===== config.mk =====
export PLATFORM = ihp-sg13g2
export DESIGN_NAME = tdm_demux_1_to_4
export DESIGN_NICKNAME = d
export VERILOG_FILES = /design/src/rtl/tdm_pkg.sv /design/src/rtl/tdm_demux_1_to_4.sv
export SDC_FILE = /design/constraint.sdc
export NUM_CORES = 1
export LEC_CHECK = 0
export BUFFER_PORTS_ARGS = -buffer_cell sg13g2_buf_2
export CAP_MARGIN = 20
export CORE_AREA = 20 20 83 86
export DETAILED_ROUTE_END_ITERATION = 8
export DIE_AREA = 0 0 103 106
export PLACE_DENSITY_LB_ADDON = 0.2
export RECOVER_POWER = 50
export SLEW_MARGIN = 25
export SYNTH_ARGS = -nofsm -noshare
export SYNTH_HDL_FRONTEND = slang
export SYNTH_SLANG_ARGS = --single-unit
export TNS_END_PERCENT = 10

===== constraint.sdc =====
create_clock -name clk -period 1.4 [get_ports clk]
set_input_delay 0.28 -clock clk [delete_from_list [all_inputs] [get_ports clk]]
set_output_delay 0.28 -clock clk [all_outputs]
set_load 0.005 [all_outputs]

===== src/rtl/tdm_pkg.sv =====
// Shared types and sizing constants for the four-channel TDM frame recovery block.
package tdm_pkg;

    typedef enum logic {
        HUNT   = 1'b0,
        LOCKED = 1'b1
    } tdm_state_t;

    localparam int unsigned NUM_CH    = 4;
    localparam int unsigned CH_IDX_W  = 2;
    localparam int unsigned ERR_CNT_W = 8;

endpackage


===== src/rtl/tdm_demux_1_to_4.sv =====
// Recovers 4-channel frames from a qualified serial sample stream, aligning on frame_sync
// and flagging framing violations with a saturating error count.
module tdm_demux_1_to_4
    import tdm_pkg::*;
#(
    parameter int unsigned WIDTH = 1
) (
    input  logic                  clk,
    input  logic                  rst_n,
    input  logic [WIDTH-1:0]      din,
    input  logic                  din_valid,
    input  logic                  frame_sync,
    output logic [4*WIDTH-1:0]    dout,
    output logic                  dout_valid,
    output logic [1:0]            ch_idx,
    output logic                  locked,
    output logic                  sync_err,
    output logic [7:0]            err_count
);

    localparam logic [CH_IDX_W-1:0] LAST_CH = CH_IDX_W'(NUM_CH - 1);

    tdm_state_t                             state_q, state_d;
    logic [CH_IDX_W-1:0]                    ch_idx_q, ch_idx_d;
    logic [NUM_CH-2:0][WIDTH-1:0]           shadow_q, shadow_d;
    logic [NUM_CH*WIDTH-1:0]                dout_q, dout_d;
    logic                                   dout_valid_q, dout_valid_d;
    logic                                   sync_err_q, sync_err_d;
    logic [ERR_CNT_W-1:0]                   err_count_q;

    always_ff @(posedge clk or negedge rst_n) begin
        if (!rst_n) begin
            state_q      <= HUNT;
            ch_idx_q     <= '0;
            shadow_q     <= '0;
            dout_q       <= '0;
            dout_valid_q <= 1'b0;
            sync_err_q   <= 1'b0;
            err_count_q  <= '0;
        end else begin
            state_q      <= state_d;
            ch_idx_q     <= ch_idx_d;
            shadow_q     <= shadow_d;
            dout_q       <= dout_d;
            dout_valid_q <= dout_valid_d;
            sync_err_q   <= sync_err_d;
            if (sync_err_d && (err_count_q != '1))
                err_count_q <= err_count_q + 1'b1;
        end
    end

    always_comb begin
        state_d      = state_q;
        ch_idx_d     = ch_idx_q;
        shadow_d     = shadow_q;
        dout_d       = dout_q;
        dout_valid_d = 1'b0;
        sync_err_d   = 1'b0;

        if (din_valid) begin
            unique case (state_q)
                HUNT: begin
                    if (frame_sync) begin
                        shadow_d[0] = din;
                        ch_idx_d    = CH_IDX_W'(1);
                        state_d     = LOCKED;
                    end
                end
                LOCKED: begin
                    if (frame_sync && (ch_idx_q != '0)) begin
                        // Early sync: restart the frame on this sample.
                        sync_err_d  = 1'b1;
                        shadow_d[0] = din;
                        ch_idx_d    = CH_IDX_W'(1);
                    end else if (!frame_sync && (ch_idx_q == '0)) begin
                        sync_err_d = 1'b1;
                        ch_idx_d   = '0;
                        state_d    = HUNT;
                    end else if (ch_idx_q == LAST_CH) begin
                        dout_d       = {din, shadow_q};
                        dout_valid_d = 1'b1;
                        ch_idx_d     = '0;
                    end else begin
                        shadow_d[ch_idx_q] = din;
                        ch_idx_d           = ch_idx_q + 1'b1;
                    end
                end
                default: state_d = HUNT;
            endcase
        end
    end

    assign dout       = dout_q;
    assign dout_valid = dout_valid_q;
    assign ch_idx     = ch_idx_q;
    assign locked     = (state_q == LOCKED);
    assign sync_err   = sync_err_q;
    assign err_count  = err_count_q;

endmodule


After elaboration in Yosys (flattened, before gate mapping)
Index checks and enable logic that the tools add are counted.
{"block": "word_totals", "register_bits": 20, "inputBits": 5, "out_inout_bits": 17, "elab_cells": 59}
{"block": "classes", "n_addsub": 2, "magnitude_cmp": 2, "eq_ne": 5, "muxes": 26, "bitwise": 4, "n_reduce_logical": 11}
{"cell": "1-bit 2-to-1 mux", "count": 17}
{"cell": "5-bit AND reduction", "count": 2}
{"cell": "8-bit by 1-bit adder with 8-bit output, second input constant", "count": 1}
{"cell": "2-bit 2-to-1 mux", "count": 4}
{"cell": "8-bit inequality test, second input constant", "count": 1}
{"cell": "3-bit inequality test, second input constant", "count": 2}
{"cell": "1-bit logical AND", "count": 4}
{"cell": "1-bit inverter", "count": 4}
{"cell": "1-bit one-hot mux with 2 select lines", "count": 2}
{"cell": "2-bit one-hot mux with 2 select lines", "count": 1}
{"cell": "4-bit AND reduction", "count": 1}
{"cell": "3-bit bitwise mux", "count": 1}
{"cell": "2-bit by 3-bit less-than comparator with 1-bit output, second input constant", "count": 1}
{"cell": "2-bit by 1-bit adder with 2-bit output, second input constant", "count": 1}
{"cell": "1-bit demux with 2-bit select", "count": 1}
{"cell": "2-bit == test, second input constant", "count": 1}
{"cell": "2-bit by 1-bit >= comparator with 1-bit output, second input constant", "count": 1}
{"cell": "2-bit logical NOT", "count": 1}
{"cell": "2-bit inequality test, second input constant", "count": 1}
{"cell": "2-bit AND reduction", "count": 1}
{"cell": "2-bit nonzero test", "count": 1}
{"cell": "1-bit logical NOT", "count": 1}

Longest topological paths before layout
Gate-level depths: netlist of the first run.
{"block": "logic_depth", "depth_word": 9, "mapped_depth": 5, "ltp_nobuf": 5}

Worst setup path before layout of the first run
OpenSTA, ideal clock, no wires.
{"block": "synth_path", "path_type": "input-to-reg", "startpoint": "input frame_sync", "endpoint": "register err_count_q[6], in the netlist err_count[6]", "setup_ps": 122, "arrival_time_ps": 890, "t_required_ps": 1278, "setup_slack_ps": 388, "path_stages": 4, "n_path_buf": 0, "path_cell_list": "or3_1 > a21o_2 > nor3_1 > mux2_1"}
{"block": "synth_between", "elab_chain_cells": 7, "elab_cells_between_ends": 8, "classes_between": "4 x mux; 4 x reduce/logical"}
{"element": "start, declared", "line_no": "tdm_demux_1_to_4.sv:12", "text": "input logic frame_sync,"}
{"element": "1-bit logical NOT", "line_no": "tdm_demux_1_to_4.sv:75", "text": "end else if (!frame_sync && (ch_idx_q == '0)) begin"}
{"element": "1-bit logical AND", "line_no": "tdm_demux_1_to_4.sv:75"}
{"element": "1-bit 2-to-1 mux", "line_no": "tdm_demux_1_to_4.sv:75"}
{"element": "1-bit 2-to-1 mux (*)", "line_no": "tdm_demux_1_to_4.sv:70", "text": "if (frame_sync && (ch_idx_q != '0)) begin"}
{"element": "1-bit 2-to-1 mux (*)", "line_no": "tdm_demux_1_to_4.sv:61", "text": "unique case (state_q)"}
{"element": "1-bit 2-to-1 mux (*)", "line_no": "tdm_demux_1_to_4.sv:60", "text": "if (din_valid) begin"}
{"element": "1-bit logical AND (*)", "line_no": "tdm_demux_1_to_4.sv:47", "text": "if (sync_err_d && (err_count_q != '1))"}
{"element": "end signal, assigned", "line_no": "tdm_demux_1_to_4.sv:48", "text": "err_count_q <= err_count_q + 1'b1;"}
{"element": "end, declared", "line_no": "tdm_demux_1_to_4.sv:29", "text": "logic [ERR_CNT_W-1:0] err_count_q;"}
Every way passes the cells marked *; elsewhere a longest branch is shown, timed or not.
A chain may end at the register's enable or synchronous reset.

Worst setup path in the final report of the first run
{"block": "layout_path", "startpoint": "register ch_idx_q[0], in the netlist ch_idx[0]", "endpoint": "register err_count_q[6], in the netlist err_count[6]"}
{"block": "layout_between", "elab_chain_cells": 7, "elab_cells_between_ends": 9, "classes_between": "4 x mux; 5 x reduce/logical"}
{"element": "start, declared", "line_no": "tdm_demux_1_to_4.sv:24", "text": "logic [CH_IDX_W-1:0] ch_idx_q, ch_idx_d;"}
{"element": "start signal, assigned", "line_no": "tdm_demux_1_to_4.sv:42", "text": "ch_idx_q <= ch_idx_d;"}
{"element": "2-bit logical NOT", "line_no": "tdm_demux_1_to_4.sv:75"}
{"element": "1-bit logical AND", "line_no": "tdm_demux_1_to_4.sv:75"}
{"element": "1-bit 2-to-1 mux", "line_no": "tdm_demux_1_to_4.sv:75"}
{"element": "1-bit 2-to-1 mux (*)", "line_no": "tdm_demux_1_to_4.sv:70"}
{"element": "1-bit 2-to-1 mux (*)", "line_no": "tdm_demux_1_to_4.sv:61"}
{"element": "1-bit 2-to-1 mux (*)", "line_no": "tdm_demux_1_to_4.sv:60"}
{"element": "1-bit logical AND (*)", "line_no": "tdm_demux_1_to_4.sv:47"}
Marks and branches as above.

==> impl_table.tex, run 1 <==
\begin{tabular}{lr}
\hline
Metric & Value \\
\hline
\multicolumn{2}{l}{\textbf{Timing}} \\
\quad Summed negative setup slack over all endpoints & 0 ns \\
\quad Least setup slack across all paths after layout & 0.314 ns \\
\quad Minimum clock period & between 1 and 1.5 ns \\
\quad Final setup viols & 0 \\
\quad RSZ-0062 raised after global routing & false \\
\quad Max-fanout violation count & 0 \\
\quad Clock skew & between 0.006 and 0.007 ns \\
\quad Pins Over Slew Limit & 0 \\
\quad Final hold vios & 0 \\
\quad F\_max & 921 MHz \\
\quad Final-layout worst hold slack & about 0.30 ns \\
\quad Rel. slew slack & between 80\% and 90\% \\
\quad Crit share post-route & 77.5\% \\
\quad Pin slew with the least headroom to its limit & between 0.2 and 0.3 ns \\
\multicolumn{2}{l}{\textbf{Synth}} \\
\quad Distinct cell type count of the synthesized netlist & 22 \\
\quad Yosys top cell area share & 60.1\% \\
\quad Post-synthesis sequential area ratio & 60.1\% \\
\quad Yosys top cell by area & dfrbpq\_1 \\
\quad Post-synthesis area per instance & 21.2 sq um \\
\quad Primary flip-flop cell chosen by synthesis mapping & dfrbpq\_1 \\
\quad Number of warning messages in the yosys log & 1 \\
\quad Netlist area before placement & 1630 sq um \\
\quad Post-synthesis cell count & 77 \\
\quad Post-synthesis register bit count & 20 \\
\quad Biggest area contributors in the synthesized netlist & dfrbpq\_1 60\%, mux2\_1 13\%, nand2\_1 2.7\%, o21ai\_1 2.2\%, inv\_1 2.0\% \\
\quad Net count after synthesis & 82 \\
\multicolumn{2}{l}{\textbf{Outcome}} \\
\quad Status & completed \\
\multicolumn{2}{l}{\textbf{Placement}} \\
\quad Port-buffer cells & 21 \\
\quad Placement Setup Slack & about 0.20 ns \\
\quad Instance area at placement & around 1800 sq um \\
\quad Dpl hpwl & 1980 um \\
\quad RD Place Congestion & approximately 0.49 \\
\multicolumn{2}{l}{\textbf{Clock tree}} \\
\quad Post-cts hold buffer count & 0 \\
\quad Cts bufs inserted & 5 \\
\quad Number of clock sinks & 20 \\
\quad Count of cells resized by post-cts repair & 0 \\
\quad Number of post-CTS setup repair buffers & 0 \\
\quad Maximum level of the CTS H-tree & 2 \\
\quad Clock tree from TritonCTS & done \\
\quad Clock edge transition at the registers on the reported setup and hold paths & $\sim$0.060 ns \\
\quad Clock insertion delay at the later pin of the skew report & roughly 0.19 ns \\
\quad Root buffer selected by CTS & buf\_2 \\
\quad Clock buffer depth & 2 \\
\multicolumn{2}{l}{\textbf{Floorplanning}} \\
\quad Row Count & 16 \\
\quad Num tapcells & 0 \\
\quad Total I/O pin count & 22 \\
\quad Initial standard-cell utilization of the core & a little over two fifths \\
\quad Die ar. & $\sim$11000 sq um \\
\quad Vert. Die Dim & 106 um \\
\quad Placeable core region & approximately 3800 sq um \\
\quad Die width & between 100 and 150 um \\
\multicolumn{2}{l}{\textbf{Critical path}} \\
\quad Cell depth of the worst flop-to-flop path & 5 \\
\quad Kind of cell with the highest combined delay on the critical path & compound AO/OA/AOI/OAI gates \\
\quad Kind of start point of the critical path & flop \\
\quad List of cells traversed by the critical path & buf\_1, o21ai\_1, a21o\_2, nor3\_1, mux2\_1 \\
\quad Arrival time of data at the critical path endpoint & $\sim$1.2 ns \\
\quad Reg-to-reg critical path startpoint & ch\_idx[0] \\
\quad CP Buf/Inv Count & 1 \\
\quad Crit Path Class & flop to flop \\
\quad Required time at the worst-slack endpoint & $\sim$1.5 ns \\
\quad CP Max Fanout & 8 \\
\quad FF-to-FF setup slack & 0.31 ns \\
\quad Reg-to-reg endpoint & err\_count[6] \\
\quad Largest stage delay, worst path & 0.21 ns \\
\quad CP endpoint kind & flop \\
\quad Slowest library cell on the worst path & mux2\_1 \\
\multicolumn{2}{l}{\textbf{Flow run}} \\
\quad Max\_cap viols & 0 \\
\multicolumn{2}{l}{\textbf{Routing}} \\
\quad Vias per std cell & around 5.7 \\
\quad Number of violations reported at the end of detailed-routing iteration 0 & 31 \\
\quad Remaining design rule violation count & 0 \\
\quad Count of TritonRoute iterations in the first routing pass & 4 \\
\quad Antenna viol nets, final & 0 \\
\quad Total detailed-routing wirelength & 2590 um \\
\quad Total vias in the final route & just over 600 \\
\quad Final routed wire length divided by cell count & roughly 24 um \\
\multicolumn{2}{l}{\textbf{Power}} \\
\quad Portion of total power attributed to sequential cells & a little over two thirds \\
\quad Power density over the cells & about 840 nW/um\^{}2 \\
\quad LEAKAGE & around 130 nW \\
\quad Combinational power share & $\sim$18\% \\
\quad Switching share of total power & 20.7\% \\
\quad Clock network fraction of design power & a little under an eighth \\
\quad Total net switching power & between 0.3 and 0.4 mW \\
\quad Largest vdd supply drop & between 0.004 and 0.005 V \\
\quad Internal power of the cells & between 1 and 1.5 mW \\
\multicolumn{2}{l}{\textbf{GRT}} \\
\quad Global-route wire length before repair & 4120 um \\
\quad Antenna violations before repair & 0 \\
\quad Global route overflow & 0 \\
\quad Vias in the first global route & 656 \\
\quad Maximum number of pins on one net before global-route repair & 9 \\
\quad Global router's overall resource usage & 3.64\% \\
\multicolumn{2}{l}{\textbf{Cells and area}} \\
\quad Fill count & 220 \\
\quad Commonest cells after routing, fill and taps aside & 20 x dfrbpq\_1, 18 x buf\_2, 12 x mux2\_1, 11 x buf\_1 \\
\quad Fraction of final layout cells sized beyond drive strength 1 & between 20\% and 30\% \\
\quad Antenna Diode Count & 0 \\
\quad Layout overhead on the synthesized area & 14.9\% \\
\quad Most frequent standard cell in the layout excluding fill and tap cells & dfrbpq\_1 \\
\quad Nets & $\sim$110 \\
\quad Post-Layout Inst Area & 1870 sq um \\
\multicolumn{2}{l}{\textbf{Worst hold path}} \\
\quad Worst hold path depth & 2 \\
\quad Endpoint with the worst hold slack & shadow\_q[0] \\
\quad Path class of the lowest-slack min-delay path & input port to flop \\
\quad Startpoint of the lowest-slack hold path & din \\
\hline
\end{tabular}
## cells in the mapped netlist, types with 2 or more instances
cell type and n:
dfrbpq_1 20, o21ai_1 4, nand4_1 2, mux2_1 12, nor3_1 3, a21o_1 2
nand2_1 6, or2_1 2, and3_1 2, nand2b_1 3, a21oi_1 3, a22oi_1 2
nand3_1 2, inv_1 6
## power groups by stage
| stage | Sequential, mW | Combinational, mW | Clock (mW) |
|---|---|---|---|
| 2_1_floorplan | 1.11 | 0.155 | 0 |
| 5_1_grt | 1.12 | 0.331 | 0.219 |
| 6_report | 1.10 | 0.291 | 0.186 |
| 3_3_place_gp | 1.11 | 0.309 | 0 |
| 3_5_place_dp | 1.12 | 0.314 | 0 |
| 4_1_cts | 1.10 | 0.314 | 0.199 |
## layer usage
| layer | routed length (um) | GRT usage [%] | share of wire, % | up-vias |
|---|---|---|---|---|
| Metal1 | - | - | - | 346 |
| Metal2 | 1360 | 8.78 | 53 | 257 |
| Metal3 | 1230 | 6.16 | 47 | 2 |
| Metal4 | 2 | 0 | 0.077 | 0 |
| Metal5 | 0 | 0 | 0 | - |
## cell type report
type / instances / area [sq um] / share of cell area (%)
clock buffers: 5 / 45.4 / 2.42
repair buffers: 24 / 198 / 10.6
inverters: 7 / 43.5 / 2.32
multi-input cells: 50 / 608 / 32.4
flip-flops and latches: 20 / 980 / 52.3
## sequential cells by signal, summed over array words and instances, names as in the netlist
signal and count:
sync_err 1, ch_idx 2, dout_valid 1, locked 1, shadow_q 3, err_count 8
dout 4
## worst register-to-register path, stage by stage, from the launching register on
cell and delay [ns]:
dfrbpq_1 0.19, buf_1 0.14, o21ai_1 0.09, a21o_2 0.16
nor3_1 0.19, mux2_1 0.21
## through the flow
stage               power [mW]  std cells  util (%)
floorplan                 1.26         77         -
global placement          1.42        101      48.8
detailed placement        1.43        101      48.8
CTS                       1.62        106      50.0
global route              1.67        106      49.7
finish                    1.58        106      49.7
## cells by family after synthesis
group | Yosys count | share of synthesized area [%]
buffers and inverters | 7 | 2.67
multiplexers | 13 | 14.6
AO/OA/AOI/OAI | 12 | 7.67
flip-flops | 20 | 60.1
AND/OR/NAND/NOR | 25 | 15.0
## how the worst max path moves through the flow
stage	slack, ns	from	endpoint	depth (start not counted)
floorplan	0.39	frame_sync	err_count[6]	4
global placement	0.27	frame_sync	err_count[6]	5
detailed placement	0.20	frame_sync	err_count[6]	5
CTS	0.30	err_count[0]	err_count[6]	3
global route	0.22	err_count[0]	err_count[6]	3
finish	0.31	ch_idx[0]	err_count[6]	5
(Power assumes the default switching activity.)
==> inputs of run 2 (changes only) <==
--- a/config.mk
+++ b/config.mk
@@ -5,6 +5,7 @@
 export SDC_FILE = /design/constraint.sdc
 export NUM_CORES = 1
 export LEC_CHECK = 0
+export ABC_AREA = 1
 export BUFFER_PORTS_ARGS = -buffer_cell sg13g2_buf_2
 export CAP_MARGIN = 20
 export CORE_AREA = 20 20 83 86
==> constraint.sdc (replaced) <==
create_clock -name clk -period 1.1 [get_ports clk]
set_input_delay 0.22 -clock clk [delete_from_list [all_inputs] [get_ports clk]]
set_output_delay 0.22 -clock clk [all_outputs]
set_load 0.005 [all_outputs]
==> run 2 against run 1 <==
Clock skew up 0.0036 ns; worst hold slack got worse by 0.065 ns; largest cell class unchanged; highest routed layer unchanged; power increased by 30%; largest power group unchanged; critical endpoint is now err_count[2]; design area increased by 5.2%.
==> impl_table.tex, run 2 <==
\begin{tabular}{lr}
\hline
Metric & Value \\
\hline
\multicolumn{2}{l}{\textbf{Outcome}} \\
\quad Status & completed \\
\multicolumn{2}{l}{\textbf{Timing}} \\
\quad RSZ-0062 raised after global routing & false \\
\quad Pins Over Slew Limit & 0 \\
\quad F\_max & about 1000 MHz \\
\quad Final setup viols & 0 \\
\quad Summed negative setup slack over all endpoints & 0 ns \\
\quad Least setup slack across all paths after layout & approximately 0.14 ns \\
\quad Pin slew with the least headroom to its limit & 0.234 ns \\
\quad Rel. slew slack & between 90\% and 100\% \\
\quad Final hold vios & 0 \\
\quad Clock skew & slightly above 0.01 ns \\
\quad Crit share post-route & between 80\% and 90\% \\
\quad Minimum clock period & about 0.96 ns \\
\quad Final-layout worst hold slack & about 0.24 ns \\
\quad Max-fanout violation count & 0 \\
\multicolumn{2}{l}{\textbf{Power}} \\
\quad Clock network fraction of design power & a little under an eighth \\
\quad Internal power of the cells & $\sim$1.6 mW \\
\quad Switching share of total power & between 20\% and 30\% \\
\quad Power density over the cells & 1040 nW/um\^{}2 \\
\quad Power Total & around 2.1 mW \\
\quad Largest vdd supply drop & 0.00540 V \\
\quad Portion of total power attributed to sequential cells & about 66\% \\
\quad Combinational power share & between 20\% and 30\% \\
\quad LEAKAGE & between 100 and 150 nW \\
\quad Total net switching power & between 0.4 and 0.5 mW \\
\multicolumn{2}{l}{\textbf{Cells and area}} \\
\quad Flip-flop count of the largest register, all copies and words added & 8 \\
\quad Area used by sequential logic in the layout & about 980 sq um \\
\quad Area of combinational cells with multiple inputs & roughly 620 sq um \\
\quad Commonest cells after routing, fill and taps aside & 25 x nand2\_1, 20 x dfrbpq\_1, 18 x buf\_2, 15 x inv\_1, 14 x buf\_1 \\
\quad Fill count & 239 \\
\quad Most frequent standard cell in the layout excluding fill and tap cells & nand2\_1 \\
\quad Antenna Diode Count & 0 \\
\quad Nets & roughly 150 \\
\quad Fraction of final layout cells sized beyond drive strength 1 & approximately a fifth \\
\quad Layout overhead on the synthesized area & 15.5\% \\
\multicolumn{2}{l}{\textbf{Synth}} \\
\quad Post-synthesis area per instance & approximately 16 sq um \\
\quad Yosys top cell by area & dfrbpq\_1 \\
\quad Distinct cell type count of the synthesized netlist & 19 \\
\quad Yosys top cell area share & roughly 57\% \\
\quad Primary flip-flop cell chosen by synthesis mapping & dfrbpq\_1 \\
\quad Post-synthesis sequential area ratio & approximately 57\% \\
\quad Commonest cells post-synth & 25 x nand2\_1, 20 x dfrbpq\_1, 15 x inv\_1 \\
\quad Net count after synthesis & $\sim$110 \\
\quad Number of warning messages in the yosys log & 1 \\
\quad Post-synthesis register bit count & 20 \\
\quad Post-synthesis cell count & approximately 110 \\
\quad Netlist area before placement & approximately 1700 sq um \\
\quad Biggest area contributors in the synthesized netlist & dfrbpq\_1 57\%, nand2\_1 11\%, inv\_1 4.8\%, o21ai\_1 4.8\%, nand3\_1 3.7\% \\
\quad Library cell with the highest instance count after synthesis & nand2\_1 \\
\multicolumn{2}{l}{\textbf{Clock tree}} \\
\quad Clock tree from TritonCTS & done \\
\quad Clock edge transition at the registers on the reported setup and hold paths & $\sim$0.06 ns \\
\quad Root buffer selected by CTS & buf\_2 \\
\quad Number of clock sinks & 20 \\
\quad Clock insertion delay at the later pin of the skew report & roughly 0.19 ns \\
\quad Maximum level of the CTS H-tree & 2 \\
\quad Cts bufs inserted & 5 \\
\quad Number of post-CTS setup repair buffers & 0 \\
\quad Count of cells resized by post-cts repair & 0 \\
\quad Post-cts hold buffer count & 0 \\
\quad Clock buffer depth & 2 \\
\multicolumn{2}{l}{\textbf{GRT}} \\
\quad Global-route wire length before repair & approximately 4300 um \\
\quad Vias in the first global route & between 700 and 800 \\
\quad Global router's overall resource usage & roughly 3.8\% \\
\quad Maximum number of pins on one net before global-route repair & 9 \\
\quad Global route overflow & 0 \\
\quad Antenna violations before repair & 0 \\
\multicolumn{2}{l}{\textbf{Placement}} \\
\quad RD Place Congestion & between 0.4 and 0.5 \\
\quad Port-buffer cells & 21 \\
\quad Dpl hpwl & roughly 2100 um \\
\quad Placement Setup Slack & 0.0998 ns \\
\multicolumn{2}{l}{\textbf{Floorplanning}} \\
\quad Vert. Die Dim & about 110 um \\
\quad Placeable core region & approximately 3800 sq um \\
\quad Num tapcells & 0 \\
\quad Initial standard-cell utilization of the core & between 40\% and 50\% \\
\quad Die ar. & 10900 sq um \\
\quad Die width & between 100 and 150 um \\
\quad Total I/O pin count & 22 \\
\quad Row Count & 16 \\
\multicolumn{2}{l}{\textbf{Flow run}} \\
\quad Max\_cap viols & 0 \\
\multicolumn{2}{l}{\textbf{Routing}} \\
\quad Antenna viol nets, final & 0 \\
\quad Total vias in the final route & roughly 730 \\
\quad Vias per std cell & around 5.3 \\
\quad Number of violations reported at the end of detailed-routing iteration 0 & 18 \\
\quad Total detailed-routing wirelength & between 2000 and 3000 um \\
\quad Remaining design rule violation count & 0 \\
\quad Count of TritonRoute iterations in the first routing pass & 4 \\
\quad Final routed wire length divided by cell count & just under 20 um \\
\multicolumn{2}{l}{\textbf{Critical path}} \\
\quad Arrival time of data at the critical path endpoint & $\sim$1.0 ns \\
\quad Slowest library cell on the worst path & dfrbpq\_1 \\
\quad Kind of cell with the highest combined delay on the critical path & simple AND/OR/NAND/NOR gates \\
\quad Crit Path Class & flop to flop \\
\quad Reg-to-reg critical path startpoint & err\_count[2] \\
\quad CP Max Fanout & 6 \\
\quad Most frequent cell on the critical path & nand2\_1 \\
\quad Largest stage delay, worst path & approximately 0.22 ns \\
\quad Start point of the critical path & err\_count[2] \\
\quad List of cells traversed by the critical path & inv\_1, nor3\_2, nand4\_1, buf\_4, nand2\_2, nand2\_1, nand2\_1 \\
\quad CP endpoint kind & flop \\
\quad Kind of start point of the critical path & flop \\
\quad Required time at the worst-slack endpoint & roughly 1.2 ns \\
\quad CP Buf/Inv Count & 2 \\
\multicolumn{2}{l}{\textbf{Worst hold path}} \\
\quad Path class of the lowest-slack min-delay path & input port to flop \\
\quad Startpoint of the lowest-slack hold path & din \\
\hline
\end{tabular}
[run 2: cell types whose count changed in the layout (fill, tap and decap cells not counted), sizes merged, moves of 3 or more]
cell   before  now
a21o        3    0
nand2       7   28
buf        29   33
mux2       13    0
o21ai       4    9
nor2        0    6
nand3       2    7
inv         7   16
[run 2: area by class of cell]
type	instances	area share [%]
timing repair buffer	28	11.9
clock buffer	5	2.30
inverter	16	4.69
multi-input combinational	69	31.5
sequential	20	49.7
[run 2: routing by layer]
metal | global-route usage [%] | routed length (um) | vias up
Metal1 | - | - | 418
Metal2 | 9.24 | 1430 | 303
Metal3 | 6.32 | 1290 | 6
Metal4 | 0 | 27 | 0
Metal5 | 0 | 0 | -
[run 2: logic make-up after synthesis]
kind of cell              Yosys count  share of synthesized area (%)
AOI/OAI and AO/OA                  13                           6.91
DFF                                20                           57.4
xor gates and xnor gates            4                           3.40
buffers and inverters              17                           6.27
and+or+nand+nor                    52                           26.0
[run 2: final timing paths]
path,slack (ns),end,depth (start not counted)
min,0.24,shadow_q[1],3
max in group asynchronous,0.49,err_count[2],2
max reg2reg,0.14,err_count[2],7
min in group asynchronous,0.30,locked,1
min reg2reg,0.30,dout[2],2
max,0.14,err_count[2],7
[run 2: power groups by stage]
stage	Sequential, mW	Combinational [mW]	Clock [mW]
floorplan	1.38	0.246	0
global placement	1.37	0.478	0
detailed placement	1.38	0.487	0
CTS	1.36	0.490	0.251
global route	1.37	0.525	0.282
finish	1.36	0.455	0.242
[run 2: stage by stage]
| step | cell area (sq um) | util (%) | std cells |
|---|---|---|---|
| 2_1_floorplan | 1710 | - | 106 |
| 3_3_place_gp | 1940 | 51.5 | 133 |
| 3_5_place_dp | 1940 | 51.5 | 133 |
| 4_1_cts | 1990 | 52.7 | 138 |
| 5_1_grt | 1970 | 52.3 | 138 |
| 6_report | 1970 | 52.3 | 138 |
[run 2: worst min-delay path: cells and delay by family]
family / cells / cell delay, ns
compound gates: 1 / 0.06
buf+inv: 2 / 0.13
==> inputs of run 3 (changes only) <==
--- a/config.mk
+++ b/config.mk
@@ -8,9 +8,9 @@
 export ABC_AREA = 1
 export BUFFER_PORTS_ARGS = -buffer_cell sg13g2_buf_2
 export CAP_MARGIN = 20
-export CORE_AREA = 20 20 83 86
+export CORE_AREA = 17 17 80 83
 export DETAILED_ROUTE_END_ITERATION = 8
-export DIE_AREA = 0 0 103 106
+export DIE_AREA = 0 0 97 100
 export PLACE_DENSITY_LB_ADDON = 0.2
 export RECOVER_POWER = 50
 export SLEW_MARGIN = 25
==> run 3 against run 2 <==
Die area shrank 11%; final cell count is 0.72% lower; power shrank 0.44%.
==> impl_table.tex, run 3 (same netlist as run 2, synthesis figures left out) <==
\begin{tabular}{lr}
\hline
Metric & Value \\
\hline
\multicolumn{2}{l}{\textbf{Timing}} \\
\quad Least setup slack across all paths after layout & 0.116 ns \\
\quad Clock skew & roughly 0.0075 ns \\
\quad Rel. slew slack & between 90 and 100\% \\
\quad RSZ-0062 raised after global routing & false \\
\quad Max-fanout violation count & 0 \\
\quad Pin slew with the least headroom to its limit & between 0.2 and 0.25 ns \\
\quad Final setup viols & 0 \\
\quad Minimum clock period & between 0.9 and 1 ns \\
\quad F\_max & a little over 1000 MHz \\
\quad Pins Over Slew Limit & 0 \\
\quad Crit share post-route & 89.5\% \\
\quad Final hold vios & 0 \\
\quad Summed negative setup slack over all endpoints & 0 ns \\
\multicolumn{2}{l}{\textbf{Routing}} \\
\quad Final routed wire length divided by cell count & roughly 19 um \\
\quad Total vias in the final route & about 740 \\
\quad Number of violations reported at the end of detailed-routing iteration 0 & 19 \\
\quad Remaining design rule violation count & 0 \\
\quad Count of TritonRoute iterations in the first routing pass & 4 \\
\quad Total detailed-routing wirelength & roughly 2700 um \\
\quad Vias per std cell & approximately 5.4 \\
\quad Antenna viol nets, final & 0 \\
\multicolumn{2}{l}{\textbf{Cells and area}} \\
\quad Utilization after layout & a little over half \\
\quad Area of combinational cells with multiple inputs & around 620 sq um \\
\quad Fraction of final layout cells sized beyond drive strength 1 & $\sim$20\% \\
\quad Most frequent standard cell in the layout excluding fill and tap cells & nand2\_1 \\
\quad Antenna Diode Count & 0 \\
\quad Commonest cells after routing, fill and taps aside & 25 x nand2\_1, 18 x buf\_2, 17 x dfrbpq\_1, 15 x inv\_1, 14 x buf\_1 \\
\quad Nets & about 140 \\
\quad Area used by sequential logic in the layout & between 900 and 1000 sq um \\
\quad Layout overhead on the synthesized area & 15.0\% \\
\quad Flip-flop count of the largest register, all copies and words added & 8 \\
\quad Fill count & roughly 220 \\
\multicolumn{2}{l}{\textbf{Critical path}} \\
\quad CP Max Fanout & 5 \\
\quad Kind of start point of the critical path & flop \\
\quad Crit Path Class & flop to flop \\
\quad Arrival time of data at the critical path endpoint & 1.07 ns \\
\quad Required time at the worst-slack endpoint & $\sim$1.2 ns \\
\quad CP endpoint kind & flop \\
\multicolumn{2}{l}{\textbf{Clock tree}} \\
\quad Number of clock sinks & 20 \\
\quad Clock insertion delay at the later pin of the skew report & 0.19 ns \\
\quad Cts bufs inserted & 5 \\
\quad Clock buffer depth & 2 \\
\quad Maximum level of the CTS H-tree & 2 \\
\quad Root buffer selected by CTS & buf\_2 \\
\quad Post-cts hold buffer count & 0 \\
\quad Number of post-CTS setup repair buffers & 0 \\
\quad Clock edge transition at the registers on the reported setup and hold paths & 0.06 ns \\
\quad Clock tree from TritonCTS & done \\
\quad Count of cells resized by post-cts repair & 0 \\
\multicolumn{2}{l}{\textbf{Flow run}} \\
\quad Max\_cap viols & 0 \\
\multicolumn{2}{l}{\textbf{GRT}} \\
\quad Vias in the first global route & 795 \\
\quad Maximum number of pins on one net before global-route repair & 9 \\
\quad Antenna violations before repair & 0 \\
\quad Global route overflow & 0 \\
\quad Global router's overall resource usage & about 4.4\% \\
\quad Global-route wire length before repair & 4470 um \\
\multicolumn{2}{l}{\textbf{Floorplanning}} \\
\quad Placeable core region & around 3800 sq um \\
\quad Row Count & 16 \\
\quad Vert. Die Dim & 100 um \\
\quad Total I/O pin count & 22 \\
\quad Die ar. & around 9700 sq um \\
\quad Initial standard-cell utilization of the core & between 40\% and 50\% \\
\quad Num tapcells & 0 \\
\quad Die width & approximately 97 um \\
\multicolumn{2}{l}{\textbf{Outcome}} \\
\quad Status & completed \\
\multicolumn{2}{l}{\textbf{Power}} \\
\quad Largest vdd supply drop & about 0.0036 V \\
\quad Power density over the cells & roughly 1000 nW/um\^{}2 \\
\quad LEAKAGE & between 100 and 150 nW \\
\multicolumn{2}{l}{\textbf{Placement}} \\
\quad Placement Setup Slack & 0.0929 ns \\
\quad Port-buffer cells & 21 \\
\quad RD Place Congestion & roughly 0.47 \\
\quad Dpl hpwl & 2040 um \\
\multicolumn{2}{l}{\textbf{Worst hold path}} \\
\quad Path class of the lowest-slack min-delay path & input port to flop \\
\hline
\end{tabular}
## run 3: cell types whose count changed in the layout (fill, tap and decap cells not counted), sizes merged
| cell | delta |
|---|---|
| buf | -1 |
## run 3: per-layer routing
metal   GRT usage (%)  wire length (um)
Metal2           10.2              1360
Metal4              0                13
Metal3           7.67              1280
Metal5              0                 0
## run 3: final timing paths
check / from / end / slack [ns] / cells past startpoint
worst max register to register: err_count[0] / err_count[5] / 0.12 / 7
worst min-delay path: din / shadow_q[1] / 0.26 / 3
worst min register to register: shadow_q[2] / shadow_q[2] / 0.29 / 2
max in group asynchronous: rst_n / err_count[4] / 0.48 / 2
min in group asynchronous: rst_n / locked / 0.31 / 1
worst max-delay path: err_count[0] / err_count[5] / 0.12 / 7
## run 3: area by class of cell
cell class,count,area share (%)
flip-flops and latches,20,50.2
multi-input cells,69,31.6
repair buffers,27,11.2
inverters,16,4.71
clock buffers,5,2.31
## run 3: stage by stage
step	hold slack [ns]	area (sq um)	cells	total power, mW
after global routing	0.245	1960	137	2.18
after global placement	0.280	1930	132	1.83
after floorplan	0.268	1710	106	1.63
after CTS	0.244	1970	137	2.08
final	0.256	1960	137	2.04
after detailed placement	0.279	1930	132	1.84
## run 3: worst max-delay path, cell delays in order, from the launching register on
cell      delay (ns)
dfrbpq_2        0.22
nand2_2         0.09
nor3_2          0.09
buf_1           0.13
nand2_1         0.09
nor2_1          0.11
nand3_1         0.10
nand2_1         0.05
## run 3: where the power goes
group          switching (mW)  internal, mW
Clock                   0.150        0.0905
Combinational           0.217         0.204
Sequential              0.103          1.28
